<file path="config.mk">
export PLATFORM = ihp-sg13g2
export DESIGN_NAME = alu_cmd_encoder
export DESIGN_NICKNAME = d
export VERILOG_FILES = /design/src/rtl/grah8_alu_pkg.sv /design/src/rtl/alu_cmd_encoder_cmd_fifo.sv /design/src/rtl/alu_cmd_encoder.sv
export SDC_FILE = /design/constraint.sdc
export NUM_CORES = 1
export LEC_CHECK = 0
export ABC_CLOCK_PERIOD_IN_PS = 1860
export CORE_MARGIN = 20
export CORE_UTILIZATION = 62
export DETAILED_ROUTE_END_ITERATION = 8
export DONT_BUFFER_PORTS = 1
export PLACE_DENSITY_LB_ADDON = 0.15
export SLEW_MARGIN = 20
export SYNTH_ARGS = -nofsm -noshare
export SYNTH_HDL_FRONTEND = slang
export SYNTH_SLANG_ARGS = --single-unit
</file>
<file path="constraint.sdc">
create_clock -name clk -period 1.86 [get_ports clk]
set_clock_uncertainty 0.2 [all_clocks]
set_input_delay 0.093 -clock clk [delete_from_list [all_inputs] [get_ports clk]]
set_output_delay 0.093 -clock clk [all_outputs]
set_load 0.005 [all_outputs]
</file>
<file path="src/rtl/grah8_alu_pkg.sv">
// Shared ALU command definitions for the encoder and decoder sides:
// opcodes, request bit positions and encoder FSM states.
package grah8_alu_pkg;

   typedef logic [3:0] alu_op_t;

   localparam alu_op_t OP_NOP  = 4'd0;
   localparam alu_op_t OP_ADD  = 4'd1;
   localparam alu_op_t OP_SUB  = 4'd2;
   localparam alu_op_t OP_NOT  = 4'd3;
   localparam alu_op_t OP_OR   = 4'd4;
   localparam alu_op_t OP_NOR  = 4'd5;
   localparam alu_op_t OP_XOR  = 4'd6;
   localparam alu_op_t OP_NXOR = 4'd7;
   localparam alu_op_t OP_AND  = 4'd8;
   localparam alu_op_t OP_NAND = 4'd9;
   localparam alu_op_t OP_MUL  = 4'd10;
   localparam alu_op_t OP_DIV  = 4'd11;

   localparam int REQ_ADD  = 0;
   localparam int REQ_SUB  = 1;
   localparam int REQ_NOT  = 2;
   localparam int REQ_OR   = 3;
   localparam int REQ_NOR  = 4;
   localparam int REQ_XOR  = 5;
   localparam int REQ_NXOR = 6;
   localparam int REQ_AND  = 7;
   localparam int REQ_NAND = 8;
   localparam int REQ_MUL  = 9;
   localparam int REQ_DIV  = 10;
   localparam int REQ_W    = 11;

   typedef logic [REQ_W-1:0] alu_req_t;

   typedef enum logic [1:0] {
      ST_IDLE,
      ST_ISSUE,
      ST_STALL
   } enc_state_t;

   // Request bit i maps to opcode i+1; the lowest set bit wins.
   function automatic alu_op_t req_to_op(alu_req_t r);
      alu_op_t op;
      op = OP_NOP;
      for (int i = REQ_W - 1; i >= 0; i--) begin
         if (r[i]) op = alu_op_t'(i + 1);
      end
      return op;
   endfunction

   function automatic logic is_muldiv(alu_op_t op);
      return (op == OP_MUL) || (op == OP_DIV);
   endfunction

endpackage

</file>
<file path="src/rtl/alu_cmd_encoder_cmd_fifo.sv">
// cmd_fifo: synchronous DEPTH x W FIFO with wrap-bit pointers,
// push/pop/full/empty and occupancy level.
module cmd_fifo #(
   parameter  int DEPTH = 4,
   parameter  int W     = 4,
   localparam int AW    = $clog2(DEPTH),
   localparam int LW    = AW + 1
) (
   input  logic          clk,
   input  logic          rst,
   input  logic          push,
   input  logic [W-1:0]  din,
   input  logic          pop,
   output logic          full,
   output logic          empty,
   output logic [LW-1:0] level,
   output logic [W-1:0]  head
);

   logic [W-1:0]  mem [DEPTH];
   logic [LW-1:0] wptr_q, wptr_d;
   logic [LW-1:0] rptr_q, rptr_d;
   logic          push_ok, pop_ok;

   always_comb begin
      level   = wptr_q - rptr_q;
      empty   = (wptr_q == rptr_q);
      full    = ((wptr_q ^ rptr_q) == {1'b1, {AW{1'b0}}});
      push_ok = push && !full;
      pop_ok  = pop && !empty;
      wptr_d  = wptr_q + LW'(push_ok);
      rptr_d  = rptr_q + LW'(pop_ok);
      head    = mem[rptr_q[AW-1:0]];
   end

   always_ff @(posedge clk) begin
      if (rst) begin
         wptr_q <= '0;
         rptr_q <= '0;
      end else begin
         wptr_q <= wptr_d;
         rptr_q <= rptr_d;
      end
   end

   always_ff @(posedge clk) begin
      if (push_ok) mem[wptr_q[AW-1:0]] <= din;
   end

endmodule

</file>
<file path="src/rtl/alu_cmd_encoder.sv">
// ALU command encoder: one-hot requests -> queued 4-bit opcodes with mul/div stall.
// Define ALU_CMD_ENCODER_PRIORITY_EN to encode multi-hot requests by lowest set bit.
module alu_cmd_encoder
   import grah8_alu_pkg::*;
#(
   parameter  int DEPTH       = 4,
   parameter  int MULDIV_WAIT = 3,
   localparam int LW          = $clog2(DEPTH) + 1
) (
   input  logic          clk,
   input  logic          rst,
   input  alu_req_t      req,
   input  logic          req_valid,
   output logic          req_ready,
   output logic [7:0]    instruction,
   output logic          instr_valid,
   input  logic          instr_ready,
   output logic          dec_disable,
   output logic          err,
   output logic [LW-1:0] level
);

   localparam int CW = (MULDIV_WAIT > 1) ? $clog2(MULDIV_WAIT + 1) : 1;

   enc_state_t    state_q, state_d;
   logic [CW-1:0] cnt_q, cnt_d;
   logic          err_q, err_d;

   alu_op_t       enc_op;
   alu_op_t       head;
   logic          full, empty;
   logic          accept, push, pop;
   logic [LW-1:0] lvl_nxt;

   cmd_fifo #(
      .DEPTH (DEPTH),
      .W     (4)
   ) u_fifo (
      .clk   (clk),
      .rst   (rst),
      .push  (push),
      .din   (enc_op),
      .pop   (pop),
      .full  (full),
      .empty (empty),
      .level (level),
      .head  (head)
   );

   always_comb begin
`ifdef ALU_CMD_ENCODER_PRIORITY_EN
      enc_op = req_to_op(req);
`else
      enc_op = $onehot(req) ? req_to_op(req) : OP_NOP;
`endif
      req_ready   = !rst && !full;
      accept      = req_valid && req_ready;
      push        = accept && (enc_op != OP_NOP);
      err_d       = accept && (enc_op == OP_NOP);
      instr_valid = (state_q == ST_ISSUE) && !empty;
      pop         = instr_valid && instr_ready;
      lvl_nxt     = level + LW'(push) - LW'(pop);
      instruction = instr_valid ? {4'b0000, head} : 8'h00;
      dec_disable = !instr_valid;
      err         = err_q;
   end

   always_comb begin
      state_d = state_q;
      cnt_d   = cnt_q;
      unique case (state_q)
         ST_IDLE: begin
            if (lvl_nxt != '0) state_d = ST_ISSUE;
         end
         ST_ISSUE: begin
            if (pop && is_muldiv(head) && (MULDIV_WAIT > 0)) begin
               state_d = ST_STALL;
               cnt_d   = CW'(MULDIV_WAIT);
            end else if (lvl_nxt == '0) begin
               state_d = ST_IDLE;
            end
         end
         ST_STALL: begin
            cnt_d = cnt_q - CW'(1);
            // Last stall cycle: resume on whatever will be queued after this edge.
            if (cnt_q == CW'(1)) begin
               state_d = (lvl_nxt != '0) ? ST_ISSUE : ST_IDLE;
            end
         end
         default: state_d = ST_IDLE;
      endcase
   end

   always_ff @(posedge clk) begin
      if (rst) begin
         state_q <= ST_IDLE;
         cnt_q   <= '0;
         err_q   <= 1'b0;
      end else begin
         state_q <= state_d;
         cnt_q   <= cnt_d;
         err_q   <= err_d;
      end
   end

endmodule

</file>
After elaboration in Yosys (flattened, before gate mapping) --
Memory sizes are Yosys's and may differ from the RTL's. A register that Yosys moved wholly into a read port is not among the register bits. Cells that the tools add are included.
Storage, ports and cells: latch bits 0, RAM bits 16, word-level logic and storage cells 81, register bits after elaboration 11, bits in read-only memories 0, memories 1
Memory list:
- u_fifo.mem | words 4, bits a word 4, read ports 1, clocked after memory_dff 1, wr ports 1, line alu_cmd_encoder_cmd_fifo.sv:20 | logic [W-1:0] mem [DEPTH];
Cells by class: $mul 0, div/mod/pow operators 0, magnitude comparators 0, equality and inequality tests 12, multiplexer cells 24, bitwise logic cells 1, $add $sub $neg 16, shift operators 0, reduce and logical (&&, ||, !) cells 22
Operator list (number):
- $mux W4 | 13
- $mux W2 | 6
- $add A1 B1 Y2 | 5
- $add A3 B1 Y3 | 3
- $logic_and A1 B1 Y1 | 9
- $eq A4 B4 Y1 const B | 2
- $add A2 B2 Y3 | 2
- $pmux W2 S3 | 1
- $add A3 B3 Y4 | 1
- $add A4 B3 Y4 | 1
- $eq A2 B1 Y1 const B | 2
- $eq A4 B1 Y1 const B | 1
- $logic_not A1 Y1 | 4
- $logic_not A4 Y1 | 1
- $ne A2 B2 Y1 const B | 2
- $pmux W2 S2 | 1
- $reduce_bool A4 Y1 | 1
- $add A2 B1 Y3 | 1
- $eq A3 B3 Y1 | 1
- $eq A3 B3 Y1 const B | 1
- $logic_not A3 Y1 | 1
- $mux W1 | 3
- $ne A3 B1 Y1 const B | 1
- $reduce_and A3 Y1 | 1
- 11 further kinds | 11

Logic depth before layout (Yosys ltp) --
Gate-level depths: netlist of the first run.
depth in word-level cells 20, gate-level depth with buffers 9, gate-level depth less buffers 7

By module --
From an unflattened synthesis of the first run, not the netlist that was laid out.
Second synthesis, totals: cell total of the unflattened synthesis 187, area total of the unflattened synthesis 3216.9 sq um
By module, submodules not included:
- cmd_fifo | cells an instance 86, area an instance 2075.7 sq um, times used 1
- alu_cmd_encoder | cells an instance 101, area an instance 1141.3 sq um, times used 1

Worst setup path after synthesis of the first run --
No wires, ideal clock.
kind reg2reg, from reg u_fifo.rptr_q[0], to mem u_fifo.mem[1][3], path slack 0.190 ns, cell stages (with the launch flop) 9, path buffers 2, arrival time 1.352 ns, required time 1.541 ns, path through dfrbpq_1 buf_2 xor2_1 nor2_1 a21oi_1 and2_1 buf_1 nand4_1 mux2_1
On the way: cells in the longest elaborated chain, start to end 9
RTL lines:
- from (decl) | line alu_cmd_encoder_cmd_fifo.sv:22 | logic [LW-1:0] rptr_q, rptr_d;
- from (signal assigned) | line alu_cmd_encoder_cmd_fifo.sv:42 | rptr_q <= rptr_d;
- $xor A3 B3 Y3 | line alu_cmd_encoder_cmd_fifo.sv:28 | full = ((wptr_q ^ rptr_q) == {1'b1, {AW{1'b0}}});
- $eq A3 B3 Y1 | line alu_cmd_encoder_cmd_fifo.sv:28
- $logic_not A1 Y1 | line alu_cmd_encoder.sv:56 | req_ready = !rst && !full;
- $logic_and A1 B1 Y1 | line alu_cmd_encoder.sv:56
- named net req_ready | line alu_cmd_encoder.sv:14 | output logic req_ready,
- $logic_and A1 B1 Y1 | line alu_cmd_encoder.sv:57 | accept = req_valid && req_ready;
- $logic_and A1 B1 Y1 | line alu_cmd_encoder.sv:58 | push = accept && (enc_op != OP_NOP);
- $logic_and A1 B1 Y1 | line alu_cmd_encoder_cmd_fifo.sv:29 | push_ok = push && !full;
- $mux W1 | line alu_cmd_encoder_cmd_fifo.sv:47 | if (push_ok) mem[wptr_q[AW-1:0]] <= din;
- $mux W1 (not written as such) | line alu_cmd_encoder_cmd_fifo.sv:47
- to (decl) | line alu_cmd_encoder_cmd_fifo.sv:20
The timed path passes the listed nets, and every way through them passes these cells.

Worst setup path in the final report of the first run --
from reg u_fifo.wptr_q[1], to reg u_fifo.rptr_q[1]
On the way: cells in the longest elaborated chain, start to end 6
RTL lines:
- from (decl) | line alu_cmd_encoder_cmd_fifo.sv:21 | logic [LW-1:0] wptr_q, wptr_d;
- from (signal assigned) | line alu_cmd_encoder_cmd_fifo.sv:41 | wptr_q <= wptr_d;
- $eq A3 B3 Y1 (*) | line alu_cmd_encoder_cmd_fifo.sv:27 | empty = (wptr_q == rptr_q);
- $logic_not A1 Y1 (*) | line alu_cmd_encoder_cmd_fifo.sv:30, alu_cmd_encoder.sv:60
- $logic_and A1 B1 Y1 | line alu_cmd_encoder.sv:60 | instr_valid = (state_q == ST_ISSUE) && !empty;
- $logic_and A1 B1 Y1 | line alu_cmd_encoder.sv:61 | pop = instr_valid && instr_ready;
- $logic_and A1 B1 Y1 (*) | line alu_cmd_encoder_cmd_fifo.sv:30 | pop_ok = pop && !empty;
- $add A3 B1 Y3 (*) | line alu_cmd_encoder_cmd_fifo.sv:32 | rptr_d = rptr_q + LW'(pop_ok);
Every way passes the cells marked *; elsewhere a longest branch is shown, timed or not. A chain may end at the register's enable or synchronous reset.

==> impl_metrics.env, run 1 <==
export IMPL_tightest_slew_ps=440
export IMPL_final_nets=239
export IMPL_critPathArrivalTime_ps=1630
export IMPL_vias=1373
export IMPL_finalHoldViolCount=0
export IMPL_setup_viol=0
export IMPL_first_iter_violations=84
export IMPL_vdd_ir_drop_max_mv=2.81
export IMPL_cts_buffer_depth=2
export IMPL_yosysWarnings=1
export IMPL_synth_area_mm2=0.00302
export IMPL_rows=17
export IMPL_fin_crit_sh_pct=94.0
export IMPL_fmax_ghz=0.572
export IMPL_synth_simple_area_share_pct=20.2
export IMPL_r2r_setup_slack_ps=110
export IMPL_place_area_mm2=0.00322
export IMPL_metal3_length_um=2250
export IMPL_final_cell_mix="dfrbpq_1, tiehi, mux2_1, nor2_1, inv_1"
export IMPL_worstReg2RegStart="u_fifo.wptr_q[1]$_SDFF_PP0_"
export IMPL_placed_cells=204
export IMPL_synthDistinctLibCells=29
export IMPL_wire_per_inst_um=24.5
export IMPL_drive_above_1_share_pct=4.93
export IMPL_p_leak_nw=80.1
export IMPL_status="complete, no violations"
export IMPL_finalWirelength_um=5470
export IMPL_hold_end="err$_SDFF_PP0_"
export IMPL_worstRegToRegCells=8
export IMPL_pin_count=30
export IMPL_initial_core_util_pct=67.6
export IMPL_grt_overflow=0
export IMPL_drv_fanout=0
export IMPL_drtPass1Iterations=4
export IMPL_crit_path_start="u_fifo.wptr_q[1]$_SDFF_PP0_"
export IMPL_numPortBuffers=0
export IMPL_grt_max_degree=13
export IMPL_num_tap_cells=0
export IMPL_ctsHtreeMaxLevel=2
export IMPL_slew_headroom_pct=82.5
export IMPL_cts_root_buf="buf_4"
export IMPL_min_from="rst"
export IMPL_globalplace_congestion=0.523
export IMPL_ys_seq_elements=27
export IMPL_coreArea_mm2=0.00447
export IMPL_stdcell_count=223
export IMPL_syn_area_per_cell_um2=17.3
export IMPL_clock_sinks=27
export IMPL_tns_ps=0
export IMPL_design_area_mm2=0.00349
export IMPL_die_h_um=110
export IMPL_n_antenna_cell=0
export IMPL_synth_area_mux_share_pct=17.0
export IMPL_synthCells=175
export IMPL_synth_xor_area_share_pct=7.68
export IMPL_antenna_found_initial=0
export IMPL_synth_compound_gate_area_share_pct=5.70
export IMPL_synth_comb_area_leader="simple AND/OR/NAND/NOR gates"
export IMPL_hold_path_class="input port to register"
export IMPL_cap_viol_max_count=0
export IMPL_drv_slew=0
export IMPL_cp_end_kind="register"
export IMPL_die_area_mm2=0.0121
export IMPL_finalCriticalPeriod_ps=1750
export IMPL_grt_use_total_pct=6.60
export IMPL_routed_via_density=6.16
export IMPL_cts_tree="built"
export IMPL_cp_required_ps=1740
export IMPL_die_w_um=110
export IMPL_start_kind="register"
export IMPL_syn_to_final_growth_pct=15.2
export IMPL_p_per_area_mw_per_mm2=327
export IMPL_grt_pass1_wl_um=9030
export IMPL_clkLatencyLatePin_ps=200
export IMPL_r2r_end="u_fifo.rptr_q[1]$_SDFF_PP0_"
export IMPL_grt_pass1_vias=1432
export IMPL_hpwl_um=4270
export IMPL_cts_buffers=5
export IMPL_dr_wl_metal4_um=241
export IMPL_min_path_cells=3
export IMPL_wl_metal2_um=2970
export IMPL_seq_area_frac_synth_pct=43.7
export IMPL_crit_type="register to register"
export IMPL_path_max_fanout=7
export IMPL_ant_nets=0
export IMPL_drc=0
export IMPL_clk_pin_slew_ps=50
## synthesized netlist by cell type, drive strengths merged
master	instances	share of area [%]
mux4	4	5.0
nand2	6	1.4
inv	11	2.0
a221oi	1	0.48
o21ai	7	2.1
xnor2	9	4.3
dfrbpq	27	44
and3	1	0.42
nor3	11	3.5
a21oi	9	2.7
nor2	16	3.8
or2	3	0.90
or4	1	0.54
tielo	1	0.24
mux2	20	12
nand3	2	0.60
xor2	7	3.4
buf	11	3.2
and2	5	1.5
tiehi	1	0.24
a21o	1	0.42
nand2b	2	0.78
nor2b	4	1.2
nor4	8	2.9
nand4	7	2.5
## repair_timing
item,4_1_cts,5_1_grt
hold buffers,10,0
setup buffers,0,1
hold endpoints to repair,26,0
setup endpoints to repair,0,1
resized for setup,0,2
## cell type report
class                           instances  area, um2
Inverter                               11       59.9
Timing Repair Buffer                   24        270
Tie cell                               31        225
Multi-Input combinational cell        124       1530
Sequential cell                        27       1320
Clock buffer                            5       72.6
Fill cell                             190        987
Clock inverter                          1       5.44
## state kept, by name, summed over array words and instances (netlist names)
| signal | flops |
|---|---|
| err | 1 |
| state_q | 2 |
| u_fifo.mem | 16 |
| u_fifo.wptr_q | 3 |
| cnt_q | 2 |
| u_fifo.rptr_q | 3 |
## metrics by stage
step | hold slack [ps] | setup WS, ps | power [W] | utilization [%]
2_1_floorplan | 16.1 | 190 | 0.000903 | -
3_3_place_gp | -45.7 | 251 | 0.000907 | 72.0
3_5_place_dp | -38.7 | 192 | 0.000911 | 72.0
4_1_cts | 13.5 | 77.5 | 0.00114 | 77.4
5_1_grt | 23.3 | -0.774 | 0.00118 | 77.9
6_report | 15.1 | 111 | 0.00114 | 77.9
## worst max-delay path by stage
stage                                  end  slack, ps  cells after the start
6_report       u_fifo.rptr_q[1]$_SDFF_PP0_        110                      8
2_1_floorplan   u_fifo.mem[1][3]$_DFFE_PP_        190                      8
5_1_grt        u_fifo.rptr_q[1]$_SDFF_PP0_       -0.8                      8
3_3_place_gp    u_fifo.mem[3][0]$_DFFE_PP_        250                      8
3_5_place_dp    u_fifo.mem[3][0]$_DFFE_PP_        190                      8
4_1_cts        u_fifo.rptr_q[1]$_SDFF_PP0_         80                      8
## routing by layer
metal	global-route usage (%)	part of all wire, %	vias to the layer above
Metal1	-	-	697
Metal2	17.7	54	630
Metal3	9.60	41	46
Metal4	0.158	4.4	0
Metal5	0	0	-
## report_power, final
| part | switching [W] | total [W] | internal [W] |
|---|---|---|---|
| registers | 0.00000673 | 0.000817 | 0.000810 |
| clock network | 0.000121 | 0.000222 | 0.000101 |
| logic | 0.0000463 | 0.000102 | 0.0000555 |
## kinds of logic after synthesis
kind of cell	Yosys count
AO/OA/AOI/OAI	18
AND/OR/NAND/NOR	66
multiplexers	24
buffers and inverters	22
other	2
XOR/XNOR	16
flip-flops	27
## worst max-delay path: stages, from the launching register on
cell           delay (ps)
dfrbpq_1              260
xor2_1                190
nor3_1                 90
nor3_2                120
buf_2                 130
nand3_1               100
xor2_1                120
nor2_1                 50
dlygate4sd3_1         360
No activity file was read; power rests on OpenSTA's default activity.
==> run 2: changes to the inputs <==
Settings changed: CORE_ASPECT_RATIO set to 1.1, RECOVER_POWER set to 50.
==> run 2 against run 1 <==
Effect of this change: via count about the same; sequential share of layout area down 0.26 points; fmax up 1.1%; worst hold slack better by 4.9 ps; cell count up 0.90%; critical path type unchanged; largest power group unchanged.
==> impl_metrics.env, run 2 (synthesis gave the netlist of run 1 again) <==
export IMPL_fillers=183
export IMPL_critPathArrivalTime_ps=1630
export IMPL_tightest_slew_ps=235
export IMPL_worstReg2RegStart="u_fifo.wptr_q[1]$_SDFF_PP0_"
export IMPL_setup_viol=0
export IMPL_tns_ps=0
export IMPL_grt_max_degree=14
export IMPL_regArea_mm2=0.00132
export IMPL_initial_core_util_pct=67.1
export IMPL_n_antenna_cell=0
export IMPL_cp_num_cells=7
export IMPL_cts_root_buf="buf_2"
export IMPL_numPortBuffers=0
export IMPL_globalplace_congestion=0.520
export IMPL_cts_buffer_depth=2
export IMPL_hold_path_class="input port to register"
export IMPL_finalCriticalPeriod_ps=1730
export IMPL_cp_slowest_cell="dlygate4sd3_1"
export IMPL_drc=0
export IMPL_ant_nets=0
export IMPL_path_max_fanout=7
export IMPL_path_delay_family="simple AND/OR/NAND/NOR gates"
export IMPL_cts_buffers=5
export IMPL_crit_type="register to register"
export IMPL_drv_fanout=0
export IMPL_wire_per_inst_um=24.0
export IMPL_first_iter_violations=104
export IMPL_grt_overflow=0
export IMPL_worstPathCellList="xor2_1 > nor3_1 > nor3_2 > nand2_2 > xor2_1 > nor2_1 > dlygate4sd3_1"
export IMPL_pin_count=30
export IMPL_clkLatencyLatePin_ps=210
export IMPL_rows=18
export IMPL_clock_sinks=27
export IMPL_grt_pass1_wl_um=8540
export IMPL_r2r_end="u_fifo.rptr_q[0]$_SDFF_PP0_"
export IMPL_die_w_um=107
export IMPL_p_leak_nw=81.8
export IMPL_finalWirelength_um=5400
export IMPL_fmax_ghz=0.578
export IMPL_place_area_mm2=0.00321
export IMPL_r2r_setup_slack_ps=130
export IMPL_num_tap_cells=0
export IMPL_hpwl_um=3960
export IMPL_grt_setup_unrepaired="no"
export IMPL_design_area_mm2=0.00351
export IMPL_path_common_cell="xor2_1"
export IMPL_p_per_area_mw_per_mm2=310
export IMPL_start_kind="register"
export IMPL_status="complete, no violations"
export IMPL_cap_viol_max_count=0
export IMPL_cts_tree="built"
export IMPL_final_nets=241
export IMPL_clk_pin_slew_ps=80
export IMPL_grt_pass1_vias=1351
export IMPL_coreArea_mm2=0.00451
export IMPL_slew_headroom_pct=90.6
export IMPL_slowest_delay_ps=370
export IMPL_endpoint="u_fifo.rptr_q[0]$_SDFF_PP0_"
export IMPL_vias=1372
export IMPL_cp_required_ps=1760
export IMPL_drtPass1Iterations=4
export IMPL_drv_slew=0
export IMPL_multi_input_area_mm2=0.00153
export IMPL_cp_end_kind="register"
export IMPL_antenna_found_initial=0
export IMPL_grt_use_total_pct=6.48
export IMPL_die_h_um=113
export IMPL_routed_via_density=6.10
export IMPL_largest_reg_flops=16
export IMPL_ctsHtreeMaxLevel=2
export IMPL_worstRegToRegCells=7
export IMPL_final_cell_mix="dfrbpq_1, tiehi, mux2_1, nor2_1, dlygate4sd3_1"
export IMPL_crit_path_start="u_fifo.wptr_q[1]$_SDFF_PP0_"
export IMPL_syn_to_final_growth_pct=16.0
export IMPL_worst_path_buf_inv=1
export IMPL_finalHoldViolCount=0
export IMPL_die_area_mm2=0.0121
export IMPL_fin_crit_sh_pct=93.1
export IMPL_vdd_ir_drop_max_mv=1.13
export IMPL_drive_above_1_share_pct=4.44
==> run 2: cell count changes in the layout (fill, tap and decap cells not counted) <==
cell,previous run,this run
buf_2,3,6
nand2_2,0,1
buf_4,5,0
dlygate4sd3_1,10,14
nand2_1,6,5
==> run 2: tightest hold or removal path, cell delays in order <==
cell     delay (ps)
a21oi_1          40
o21ai_1         130
mux2_1          140
==> run 2: per-layer routing <==
metal   GRT usage (%)  routed length [um]  vias to the layer above
Metal4              0                 160                        0
Metal3           9.81                2350                       42
Metal1              -                   -                      700
Metal5              0                   0                        -
Metal2           17.0                2880                      630
==> run 2: per-stage QoR <==
stage	hold slack [ps]	instances	utilization [%]	setup slack [ps]	total power, W
2_1_floorplan	16.1	204	-	190	0.000903
3_5_place_dp	-41.8	203	71.3	131	0.000911
5_1_grt	25.4	225	77.9	8.66	0.00112
3_3_place_gp	-46.3	203	71.3	235	0.000907
4_1_cts	27.0	223	77.5	95.2	0.00109
6_report	20.0	225	77.9	129	0.00109
==> run 2: area by class of cell <==
type | count | share of cell area [%]
tie | 31 | 6.41
inverter | 11 | 1.71
timing repair buffer | 26 | 9.05
sequential | 27 | 37.7
clock inverter | 1 | 0.155
clock buffer | 5 | 1.29
multi-input combinational | 124 | 43.7
==> run 2: timing repair <==
item,in CTS,in global routing
hold buffers,14,0
resized for setup,0,1
hold endpoints to repair,27,0
setup buffers,0,0
setup endpoints to repair,0,1
==> run 2: how the worst min path moves through the flow <==
| stage | start | end | slack (ps) | depth (start not counted) |
|---|---|---|---|---|
| CTS | req[4] | u_fifo.mem[1][0]$_DFFE_PP_ | 30 | 3 |
| finish | req[4] | u_fifo.mem[1][0]$_DFFE_PP_ | 20 | 3 |
| detailed placement | rst | u_fifo.rptr_q[0]$_SDFF_PP0_ | -40 | 1 |
| floorplan | rst | req_ready | 20 | 1 |
| global route | req[4] | u_fifo.mem[1][0]$_DFFE_PP_ | 30 | 3 |
| global placement | rst | state_q[1]$_SDFFE_PP0P_ | -50 | 1 |
==> run 2: power breakdown <==
part           total [W]  internal [W]  switching [W]
combinational   0.000106     0.0000580      0.0000479
sequential      0.000809      0.000803     0.00000619
clock           0.000173     0.0000559       0.000117
total            0.00109      0.000917       0.000171
